--- config.mk ---
export PLATFORM = asap7
export DESIGN_NAME = ir_fetch_ctrl
export DESIGN_NICKNAME = d
export VERILOG_FILES = /design/src/rtl/ir_pkg.sv /design/src/rtl/ir_fetch_ctrl.sv
export SDC_FILE = /design/constraint.sdc
export NUM_CORES = 1
export LEC_CHECK = 0
export ABC_AREA = 1
export BUFFER_PORTS_ARGS = -buffer_cell BUFx3_ASAP7_75t_R
export CORE_UTILIZATION = 40
export CORNER = WC
export CTS_BUF_LIST = BUFx16f_ASAP7_75t_R
export DETAILED_ROUTE_END_ITERATION = 10
export PLACE_DENSITY_LB_ADDON = 0.08
export SETUP_SLACK_MARGIN = 2.0
export SYNTH_ARGS = -nofsm -noshare
export SYNTH_HDL_FRONTEND = slang
export SYNTH_SLANG_ARGS = --single-unit
--- constraint.sdc ---
# times in ps, capacitances in fF
create_clock -name clk -period 360 [get_ports clk]
set_input_delay 18 -clock clk [delete_from_list [all_inputs] [get_ports clk]]
set_output_delay 18 -clock clk [all_outputs]
set_load 2 [all_outputs]
--- src/rtl/ir_pkg.sv ---
// Shared IR definitions: function-select codes, half-select codes and the
// fetch sequencer state encoding.
package ir_pkg;

   localparam logic [1:0] IR_FUNSEL_CLR  = 2'b00;
   localparam logic [1:0] IR_FUNSEL_LOAD = 2'b01;
   localparam logic [1:0] IR_FUNSEL_DEC  = 2'b10;
   localparam logic [1:0] IR_FUNSEL_INC  = 2'b11;

   localparam logic IR_HALF_LO = 1'b0;
   localparam logic IR_HALF_HI = 1'b1;

   typedef enum logic [2:0] {
      ST_IDLE  = 3'd0,
      ST_CLR   = 3'd1,
      ST_RD_LO = 3'd2,
      ST_LD_LO = 3'd3,
      ST_RD_HI = 3'd4,
      ST_LD_HI = 3'd5,
      ST_VALID = 3'd6
   } fetch_state_t;

endpackage

--- src/rtl/ir_fetch_ctrl.sv ---
// Instruction fetch sequencer: reads two bytes at PC, loads the 16-bit IR in
// halves and offers it to the decoder. Optional mem_ack timeout: FETCH_TIMEOUT_EN.
module ir_fetch_ctrl
   import ir_pkg::*;
#(
   parameter int                ADDR_W   = 16,
   parameter logic [ADDR_W-1:0] RESET_PC = '0,
   parameter int                TIMEOUT  = 15
) (
   input  logic              clk,
   input  logic              rst_n,
   input  logic              fetch_req,
   input  logic              pc_load,
   input  logic [ADDR_W-1:0] pc_load_val,
   output logic [ADDR_W-1:0] pc,
   output logic              mem_rd,
   output logic [ADDR_W-1:0] mem_addr,
   input  logic [7:0]        mem_rdata,
   input  logic              mem_ack,
   output logic              ir_e,
   output logic [1:0]        ir_funsel,
   output logic              ir_l_h,
   output logic [7:0]        ir_byte,
   output logic              instr_valid,
   input  logic              instr_ready,
   output logic              fetch_err
);

   fetch_state_t      r_state;
   fetch_state_t      w_state_nxt;
   logic [ADDR_W-1:0] r_pc;
   logic [ADDR_W-1:0] w_pc_nxt;
   logic [ADDR_W-1:0] w_pc_inc1;
   logic [7:0]        r_data;
   logic [7:0]        w_data_nxt;
   logic              w_timeout;

   if (TIMEOUT < 1) begin : g_bad_timeout
      $error("ir_fetch_ctrl: TIMEOUT must be at least 1");
   end

   assign w_pc_inc1 = r_pc + ADDR_W'(1);

   // NOTE: state registers use non-blocking assignments so every flop samples
   // the pre-edge values; blocking here would create order-dependent races.
   always_ff @(posedge clk or negedge rst_n) begin
      if (!rst_n) begin
         r_state <= ST_IDLE;
         r_pc    <= RESET_PC;
         r_data  <= '0;
      end else begin
         r_state <= w_state_nxt;
         r_pc    <= w_pc_nxt;
         r_data  <= w_data_nxt;
      end
   end

   // NOTE: every combinational output gets a default before the case so no
   // path leaves it unassigned, which would otherwise infer a latch.
   always_comb begin
      w_state_nxt = r_state;
      w_pc_nxt    = r_pc;
      w_data_nxt  = r_data;
      case (r_state)
         ST_IDLE:  if (fetch_req) w_state_nxt = ST_CLR;
         ST_CLR:   w_state_nxt = ST_RD_LO;
         ST_RD_LO: begin
            if (mem_ack) begin
               w_data_nxt  = mem_rdata;
               w_state_nxt = ST_LD_LO;
            end else if (w_timeout) begin
               w_state_nxt = ST_IDLE;
            end
         end
         ST_LD_LO: w_state_nxt = ST_RD_HI;
         ST_RD_HI: begin
            if (mem_ack) begin
               w_data_nxt  = mem_rdata;
               w_state_nxt = ST_LD_HI;
            end else if (w_timeout) begin
               w_state_nxt = ST_IDLE;
            end
         end
         ST_LD_HI: w_state_nxt = ST_VALID;
         ST_VALID: begin
            if (instr_ready) begin
               w_pc_nxt    = r_pc + ADDR_W'(2);
               w_state_nxt = fetch_req ? ST_CLR : ST_IDLE;
            end
         end
         default:  w_state_nxt = ST_IDLE;
      endcase
      // A PC load aborts the fetch; a half-written IR is cleared by the next fetch.
      if (pc_load) begin
         w_state_nxt = ST_IDLE;
         w_pc_nxt    = pc_load_val;
         w_data_nxt  = r_data;
      end
   end

   always_comb begin
      mem_rd      = 1'b0;
      mem_addr    = '0;
      ir_e        = 1'b0;
      ir_funsel   = IR_FUNSEL_CLR;
      ir_l_h      = IR_HALF_LO;
      ir_byte     = 8'h00;
      instr_valid = 1'b0;
      case (r_state)
         ST_CLR:   ir_e = 1'b1;
         ST_RD_LO: begin
            mem_rd   = 1'b1;
            mem_addr = r_pc;
         end
         ST_LD_LO: begin
            ir_e      = 1'b1;
            ir_funsel = IR_FUNSEL_LOAD;
            ir_byte   = r_data;
         end
         ST_RD_HI: begin
            mem_rd   = 1'b1;
            mem_addr = w_pc_inc1;
         end
         ST_LD_HI: begin
            ir_e      = 1'b1;
            ir_funsel = IR_FUNSEL_LOAD;
            ir_l_h    = IR_HALF_HI;
            ir_byte   = r_data;
         end
         ST_VALID: instr_valid = 1'b1;
         default:  ;
      endcase
   end

   assign pc = r_pc;

`ifdef FETCH_TIMEOUT_EN
   localparam int WAIT_W = (TIMEOUT > 1) ? $clog2(TIMEOUT) : 1;

   logic [WAIT_W-1:0] r_wait_cnt;
   logic              r_err;
   logic              w_in_rd;

   assign w_in_rd   = (r_state == ST_RD_LO) || (r_state == ST_RD_HI);
   assign w_timeout = w_in_rd && !mem_ack && (r_wait_cnt == WAIT_W'(TIMEOUT - 1));

   // Counter is zero outside the read states, so it starts clean on every entry.
   always_ff @(posedge clk or negedge rst_n) begin
      if (!rst_n) begin
         r_wait_cnt <= '0;
         r_err      <= 1'b0;
      end else begin
         r_err <= w_timeout && !pc_load;
         if (w_in_rd && !mem_ack && !w_timeout && !pc_load)
            r_wait_cnt <= r_wait_cnt + WAIT_W'(1);
         else
            r_wait_cnt <= '0;
      end
   end

   assign fetch_err = r_err;
`else
   assign w_timeout = 1'b0;
   assign fetch_err = 1'b0;
`endif

endmodule

==> impl_metrics.yaml, run 1 <==
yosys:
  syn_area_sq_um: 38.3
  yosys_warnings: 1
  synthAdderAreaFrac: 0
  synth_compound_area_frac: 0.262
  synth_xor_area_frac: 0.0126
  yosysUniqueCellTypes: 29
  synth_top_area_frac: 0.267
  seq_area_frac_synth: 0.267
  synth_cells: 317
  avgSynthCellArea_sq_um: 0.121
  synth-simple-area-share: 0.356
  synth_comb_area_leader: "simple AND/OR/NAND/NOR gates"
  synth_seq_cells: 27
  synth_top_cell_by_area: "DFFASRHQNx1"
  yosys-top-cells-area: "DFFASRHQNx1 (27%), OAI21x1 (14%), NAND2x1 (9.8%)"
timing:
  fin_worst_skew_ps: 2.64
  period_needed_ps: 411
  slew_violations: 0
  worst_slew_pin_slew_ps: 134
  fin_tns_setup_ps: -1571
  final-hold-violation-count: 0
  rsz0062_at_grt: "true"
  timing.hold.ws_ps: 4.12
  fin_ws_ps: -50.6
  relSlewSlack: 0.582
  finalCritPeriodShare: 1.14
  fmax_mhz: 2440
  finalSetupViolCount: 51
layout:
  mostFrequentLayoutCells: "BUFx3 (85), BUFx2 (62), OAI21x1 (46), BUFx6f (37), NAND2x1 (31)"
  syn_to_final_growth_pct: 57.1
  multi_input_area_sq_um: 25.9
  drive_gt1_frac: 0.552
  final_common_cell: "BUFx3"
  nNetsFinal: 549
  postLayoutCoreUtil: 0.655
  num_antenna_cells: 0
  num-fill-cells: 554
  regArea_sq_um: 10.2
cts:
  cts.sinks: 27
  cts_tree: "built"
  root_buffer: "BUFx16f"
  cts_max_level: 1
  clk_pin_slew_ps: 19
  cts_buffers: 3
  cts_buffer_depth: 2
  clkLatencyLatePin_ps: 53
worst_setup_path:
  critPathKind: "reg2out"
  required_ps: 342
  end_kind: "output port"
  cp_max_fo: 4
  worstPathArrival_ps: 393
  critPathLaunchType: "flop"
place:
  hpwl_um: 757
  io_buffers: 74
  gp_congestion: 0.570
  pre_cts_slack_ps: -10.3
global_route:
  grt_pass1_vias: 3325
  grt_first_pass_wirelength_um: 1580
  grt_max_degree: 28
  grt_usage: 0.0892
  grt-ovfl-total: 0
floorplan:
  fp.coreArea_sq_um: 91.9
  start_util: 0.417
  std_cell_rows: 35
  die_x_um: 11.8
  io_pins: 77
  dieArea_sq_um: 139
  die_h_um: 11.8
drt:
  viasPerCell: 5.93
  drt_iter0_drc: 55
  wl_per_cell_um: 1.72
  routed_wl_um: 1010
  postRouteAntennaNets: 0
  firstDrtPassIters: 2
  route.m4.wl_um: 97
  num_vias: 3487
  wl_m3_um: 488
  drt-m2-wl_um: 394
  drcViolationCount: 0
job:
  maxCapViolCount: 0
run_status:
  outcome: "finished, violations left"
  violations: "negative setup slack"
pwr:
  power.total_mw: 0.324
  p_per_area_nw_per_um2: 5380
  p_leak_nw: 905
  irDropWorstVdd_mv: 2.76
worst_hold_path:
  hold_class: "in2async"
==> critical path, stage by stage (launching register included) <==
cell         delay (ps)
DFFASRHQNx1         107
NOR2x2               47
NAND2x2              39
NOR2x2               29
NAND2x2              31
NAND2x1              17
AO21x1               34
BUFx3                32
==> area by class of cell <==
cell class,count,share of cell area
timing repair buffer,185,0.293
tie,29,0.0211
tap,70,0.0339
sequential,27,0.170
clock inverter,1,0.000969
inverter,41,0.0354
clock buffer,3,0.0160
multi-input combinational,232,0.430
==> per-stage QoR <==
step | cell area, sq um | std cells
after floorplan | 39.7 | 344
after global placement | 51.0 | 527
after detailed placement | 51.0 | 527
after CTS | 57.4 | 570
after global routing | 60.2 | 588
final | 60.2 | 588
==> synth_stat cells (all sizes together) <==
cell type and number:
AND3 2, AO32 1, AOI22 1, OA21 5, NAND2 52, BUF 16, OAI21 45, XOR2 3
INV 41, AO21 12, DFFASRHQN 27, OAI22 2, AND2 33, NOR2 43, TIELO 1, TIEHI 1
OR2 1, AND4 2, OR3 2, AOI21 23, NAND3 4
==> final timing paths <==
path / start / depth (start not counted) / to / slack (ps)
min in group clk: mem_rdata[2] / 4 / r_data[2] / 13
setup / recovery: pc[2] / 7 / mem_addr[6] / -51
hold / removal: rst_n / 2 / r_data[4] / 4
hold reg to reg: r_data[6] / 1 / r_data[6] / 82
max in group asynchronous: rst_n / 2 / pc[14] / 322
setup reg to reg: r_state[0] / 6 / r_state[0] / -34
==> where the power goes <==
part / internal (mW) / total [mW] / switching [mW]
clock network: 0.0458 / 0.0736 / 0.0278
logic: 0.0759 / 0.153 / 0.0759
registers: 0.0822 / 0.0978 / 0.0155
==> flip-flops by register name, indices dropped and copies added, names as in the netlist <==
signal,flops
r_state,3
pc,16
r_data,8
==> kinds of logic (layout without fill, tap and decap cells) <==
group / after synthesis / in the layout
AOI/OAI and AO/OA: 89 / 90
xor gates and xnor gates: 3 / 3
other: 2 / 29
and+or+nand+nor: 139 / 139
buffers and inverters: 57 / 230
DFF: 27 / 27
==> routing by layer <==
layer | vias up | part of all wire | global-route usage
M1 | 1371 | - | -
M4 | 43 | 0.096 | 0.0218
M2 | 1886 | 0.39 | 0.210
M6 | 0 | 0 | 0
M7 | - | 0 | 0
M3 | 187 | 0.48 | 0.179
M5 | 0 | 0.034 | 0.0226
==> timing repair <==
item,in CTS,in global routing
resized for setup,59,40
hold buffers,13,0
setup endpoints to repair,40,54
setup buffers,22,20
pin swaps,36,39
endpoints found under the hold margin,39,0
cloned,4,1
No activity file was read; power rests on OpenSTA's default activity.
==> run 2, diff against run 1 <==
PLACE_DENSITY = 0.66   (was default)
PLACE_DENSITY_LB_ADDON = default   (was 0.08)
==> run 2 against run 1 <==
  * The run still ends with negative setup slack unresolved
  * Wire length is 6.4% lower
  * Die area stayed put
  * Cell count is 4.1% lower
  * Largest cell class unchanged
  * Largest power group unchanged
==> impl_metrics.yaml, run 2 (synthesis results as in run 1) <==
timing:
  finalCritPeriodShare: 1.15
  worst_slew_pin_slew_ps: 142
  fin_worst_skew_ps: 2.93
  slew_violations: 0
  fmax_mhz: 2410
  fin_ws_ps: -54.9
  final-hold-violation-count: 0
  rsz0062_at_grt: "true"
  finalSetupViolCount: 53
  period_needed_ps: 415
  relSlewSlack: 0.556
worst_setup_path:
  critPathLaunchType: "flop"
  crit_family: "flip-flops"
  critPathKind: "reg2out"
  crit_chain: "BUFx3, NOR2x1, NAND2x1, NOR2x1, BUFx3, NOR2x1, OA21x2, BUFx6f"
  crit_cells: 8
  worst-r2r-setup-slack_ps: -34
  worst_path_max_delay_cell: "DFFASRHQNx1"
  end_kind: "output port"
  cp_max_fo: 3
  slowest_delay_ps: 110
  worstPathArrival_ps: 397
  cp_common_cell: "NOR2x1"
  worst_r2r_endpoint: "pc[1]"
  startpoint: "pc[3]"
  required_ps: 342
  timing.rr.start: "r_state[2]"
  rr_worst_depth: 10
  cp.buffers_inverters: 3
global_route:
  grt_first_pass_wirelength_um: 1520
  grt_max_degree: 28
  grt_pass1_vias: 3141
  grt_usage: 0.0853
  grt-ovfl-total: 0
cts:
  root_buffer: "BUFx16f"
  cts_buffers: 3
  cts_buffer_depth: 2
  cts_tree: "built"
  clkLatencyLatePin_ps: 52
  cts.sinks: 27
  cts_max_level: 1
  clk_pin_slew_ps: 18
layout:
  syn_to_final_growth_pct: 47.8
  mostFrequentLayoutCells: "BUFx3 (81), BUFx2 (53), OAI21x1 (46), NAND2x1 (34), AND2x2 (32)"
  drive_gt1_frac: 0.520
  num_antenna_cells: 0
  largest_reg_flops: 16
  final_common_cell: "BUFx3"
  nNetsFinal: 525
  postLayoutCoreUtil: 0.616
  design_area_sq_um: 56.6
  final_cells: 564
pwr:
  p_leak_nw: 791
  power.total_mw: 0.310
  p_per_area_nw_per_um2: 5480
  irDropWorstVdd_mv: 2.61
drt:
  num_vias: 3314
  routed_wl_um: 949
  postRouteAntennaNets: 0
  drcViolationCount: 0
  firstDrtPassIters: 4
  viasPerCell: 5.88
  drt_iter0_drc: 33
  wl_per_cell_um: 1.68
job:
  maxCapViolCount: 0
floorplan:
  dieArea_sq_um: 139
  fp.coreArea_sq_um: 91.9
  start_util: 0.417
  std_cell_rows: 35
  io_pins: 77
  die_x_um: 11.8
  die_h_um: 11.8
place:
  placed_area_sq_um: 50.3
  gp_congestion: 0.580
  hpwl_um: 734
  io_buffers: 74
  pre_cts_slack_ps: -18.5
  dp_cells: 516
run_status:
  violations: "negative setup slack"
  outcome: "finished, violations left"
worst_hold_path:
  hold_class: "in2async"
-- run 2: cell types whose count changed in the layout (fill, tap and decap cells not counted), moves of 3 or more --
| cell | delta |
|---|---|
| NAND2x2 | -3 |
| NAND2x1 | +3 |
| BUFx6f | -12 |
| BUFx2 | -9 |
| INVx2 | +4 |
| AND2x2 | +4 |
| AND2x4 | -4 |
| BUFx3 | -4 |
-- run 2: area by class of cell --
| type | count | area (sq um) |
|---|---|---|
| tie cells | 29 | 1.27 |
| clock inverters | 1 | 0.0583 |
| multi-input cells | 232 | 25.1 |
| flip-flops and latches | 27 | 10.2 |
| well taps | 70 | 2.04 |
| repair buffers | 161 | 14.8 |
| fillers | 500 | 35.3 |
| inverters | 41 | 2.08 |
| clock buffers | 3 | 0.962 |
-- run 2: worst reg2reg max path, delay by kind of cell, from the launching register on --
kind	cells	stage delay, ps
compound gates	1	24
buf+inv	4	137
simple gates	5	112
flops	1	92
-- run 2: worst max-delay path by stage --
stage | slack, ps | end
after floorplan | -31 | r_data[5]
after global placement | -13 | pc[1]
after detailed placement | -18 | pc[1]
after CTS | -53 | mem_addr[7]
after global routing | -66 | mem_addr[10]
final | -55 | mem_addr[7]
-- run 2: where the power goes --
| group | total [mW] | internal, mW | leakage (nW) | switching [mW] |
|---|---|---|---|---|
| clock network | 0.0724 | 0.0458 | 21.9 | 0.0266 |
| registers | 0.0964 | 0.0823 | 63.7 | 0.0140 |
| logic | 0.142 | 0.0676 | 706 | 0.0734 |
-- run 2: repair_timing --
item                       in CTS  in global routing
pin swaps                      20                  6
hold endpoints to repair       39                  0
setup endpoints to repair      50                 55
resized for setup              33                 16
cloned                          2                  0
hold buffers                   13                  0
setup buffers                  20                  9
-- run 2: metrics by stage --
step,hold slack (ps),TNS [ps]
floorplan,-10.2,-367
global placement,43.4,-136
detailed placement,44.7,-226
CTS,6.53,-1238
global route,10.4,-1897
finish,6.21,-1373
-- run 2: per-layer routing --
layer | vias to the layer above | wire [um] | part of all wire | GRT usage
M1 | 1324 | - | - | -
M2 | 1752 | 361 | 0.38 | 0.204
M3 | 186 | 456 | 0.48 | 0.167
M4 | 52 | 80 | 0.084 | 0.0151
M5 | 0 | 51 | 0.054 | 0.0307
M6 | 0 | 0 | 0 | 0
M7 | - | 0 | 0 | 0
==> run 3, diff against run 2 <==
PLACE_DENSITY = 0.72   (was 0.66)
==> run 3 against run 2 <==
  * The flow still finishes with violations (negative setup slack)
  * Combinational power up 6%
  * Sequential power is 2% higher
  * Worst setup slack worse by 6.0 ps
  * Clock skew is 0.21 ps higher
  * Cell count is 3.0% higher
  * Fmax down 1.4%
  * Global-route usage increased by 0.61 points
  * Critical path depth did not move
  * Power grew 3.2%
  * Largest cell class unchanged
==> impl_metrics.yaml, run 3 (synthesis results as in run 1) <==
run_status:
  outcome: "finished, violations left"
  violations: "negative setup slack"
drt:
  viasPerCell: 6.04
  routed_wl_um: 1020
  firstDrtPassIters: 3
  drcViolationCount: 0
  postRouteAntennaNets: 0
  drt_iter0_drc: 59
  wl_per_cell_um: 1.75
  num_vias: 3509
layout:
  design_area_sq_um: 58.6
  final_common_cell: "BUFx3"
  postLayoutCoreUtil: 0.638
  syn_to_final_growth_pct: 53.0
  nNetsFinal: 542
  num_antenna_cells: 0
  largest_reg_flops: 16
  drive_gt1_frac: 0.540
  mostFrequentLayoutCells: "BUFx3 (81), BUFx2 (67), OAI21x1 (46), NAND2x1 (34), BUFx6f (30)"
global_route:
  grt_pass1_vias: 3505
  grt-ovfl-total: 0
  grt_max_degree: 28
  grt_usage: 0.0914
  grt_first_pass_wirelength_um: 1640
worst_setup_path:
  slowest_delay_ps: 117
  worst-r2r-setup-slack_ps: -29
  required_ps: 342
  crit_chain: "BUFx6f, NOR2x2, NAND2x1, NOR2x1, BUFx3, NOR2x1, OA21x2, BUFx6f"
  worst_r2r_endpoint: "pc[14]"
  timing.rr.start: "r_state[0]"
  rr_worst_depth: 9
  cp_max_fo: 4
  worst_path_max_delay_cell: "DFFASRHQNx1"
  critPathLaunchType: "flop"
  crit_family: "flip-flops"
  cp.buffers_inverters: 3
  critPathKind: "reg2out"
  end_kind: "output port"
  worstPathArrival_ps: 403
timing:
  period_needed_ps: 421
  worst_slew_pin_slew_ps: 135
  relSlewSlack: 0.578
  slew_violations: 0
  finalSetupViolCount: 52
  fin_worst_skew_ps: 3.14
  rsz0062_at_grt: "true"
  fmax_mhz: 2380
  finalCritPeriodShare: 1.17
  fin_ws_ps: -60.9
  final-hold-violation-count: 0
worst_hold_path:
  hold_end: "r_state[2]"
  hold_path_depth: 2
  hp-start: "pc_load"
  hold_class: "in2reg"
pwr:
  p_per_area_nw_per_um2: 5460
  power.total_mw: 0.320
  irDropWorstVdd_mv: 3.27
  p_leak_nw: 852
cts:
  cts_max_level: 1
  clk_pin_slew_ps: 18
  clkLatencyLatePin_ps: 52
  root_buffer: "BUFx16f"
  cts_buffer_depth: 2
  cts_buffers: 3
  cts.sinks: 27
  cts_tree: "built"
floorplan:
  start_util: 0.417
  fp.coreArea_sq_um: 91.9
  dieArea_sq_um: 139
  die_x_um: 11.8
  std_cell_rows: 35
  die_h_um: 11.8
  io_pins: 77
place:
  pre_cts_slack_ps: -15.9
  hpwl_um: 749
  placed_area_sq_um: 50.8
  gp_congestion: 0.560
  io_buffers: 74
job:
  maxCapViolCount: 0
-- run 3: cell count changes in the layout (fill, tap and decap cells not counted), sizes merged --
cell  delta
BUF     +17
-- run 3: timing repair --
| item | CTS | global route |
|---|---|---|
| hold buffers | 13 | 0 |
| endpoints found under the setup margin | 45 | 54 |
| resized for setup | 54 | 13 |
| setup buffers | 28 | 13 |
| pin swaps | 31 | 15 |
| cloned | 3 | 0 |
| hold endpoints to repair | 39 | 0 |
-- run 3: through the flow --
stage | setup TNS (ps) | instances | hold WS, ps
after floorplan | -367 | 344 | -10.2
after global placement | -132 | 521 | 42.9
after detailed placement | -223 | 521 | 44.9
after CTS | -1425 | 569 | 2.64
after global routing | -2162 | 581 | 3.68
final | -1601 | 581 | 3.96
-- run 3: area by class of cell --
class                           count  area (sq um)
Clock buffer                        3         0.962
Clock inverter                      1        0.0437
Fill cell                         458          33.2
Inverter                           41          2.14
Multi-Input combinational cell    232          25.6
Sequential cell                    27          10.2
Tap cell                           70          2.04
Tie cell                           29          1.27
Timing Repair Buffer              178          16.3
-- run 3: how the worst max path moves through the flow --
stage,end,depth (start not counted),startpoint
final,mem_addr[7],8,pc[6]
after global routing,mem_addr[10],7,pc[3]
after CTS,mem_addr[7],8,pc[6]
after detailed placement,r_data[1],7,r_state[1]
after global placement,mem_addr[14],8,r_state[2]
after floorplan,r_data[5],8,r_state[2]
-- run 3: power by group --
| part | total (mW) | switching (mW) | internal [mW] |
|---|---|---|---|
| Clock | 0.0716 | 0.0259 | 0.0456 |
| Combinational | 0.150 | 0.0756 | 0.0740 |
| Sequential | 0.0983 | 0.0160 | 0.0822 |
-- run 3: layer usage --
layer,routed length (um),track usage,part of all wire,up-vias
M1,-,-,-,1358
M2,350,0.201,0.34,1871
M3,511,0.195,0.50,224
M4,101,0.0163,0.099,56
M5,56,0.0319,0.055,0
M6,0,0,0,0
M7,0,0,0,-
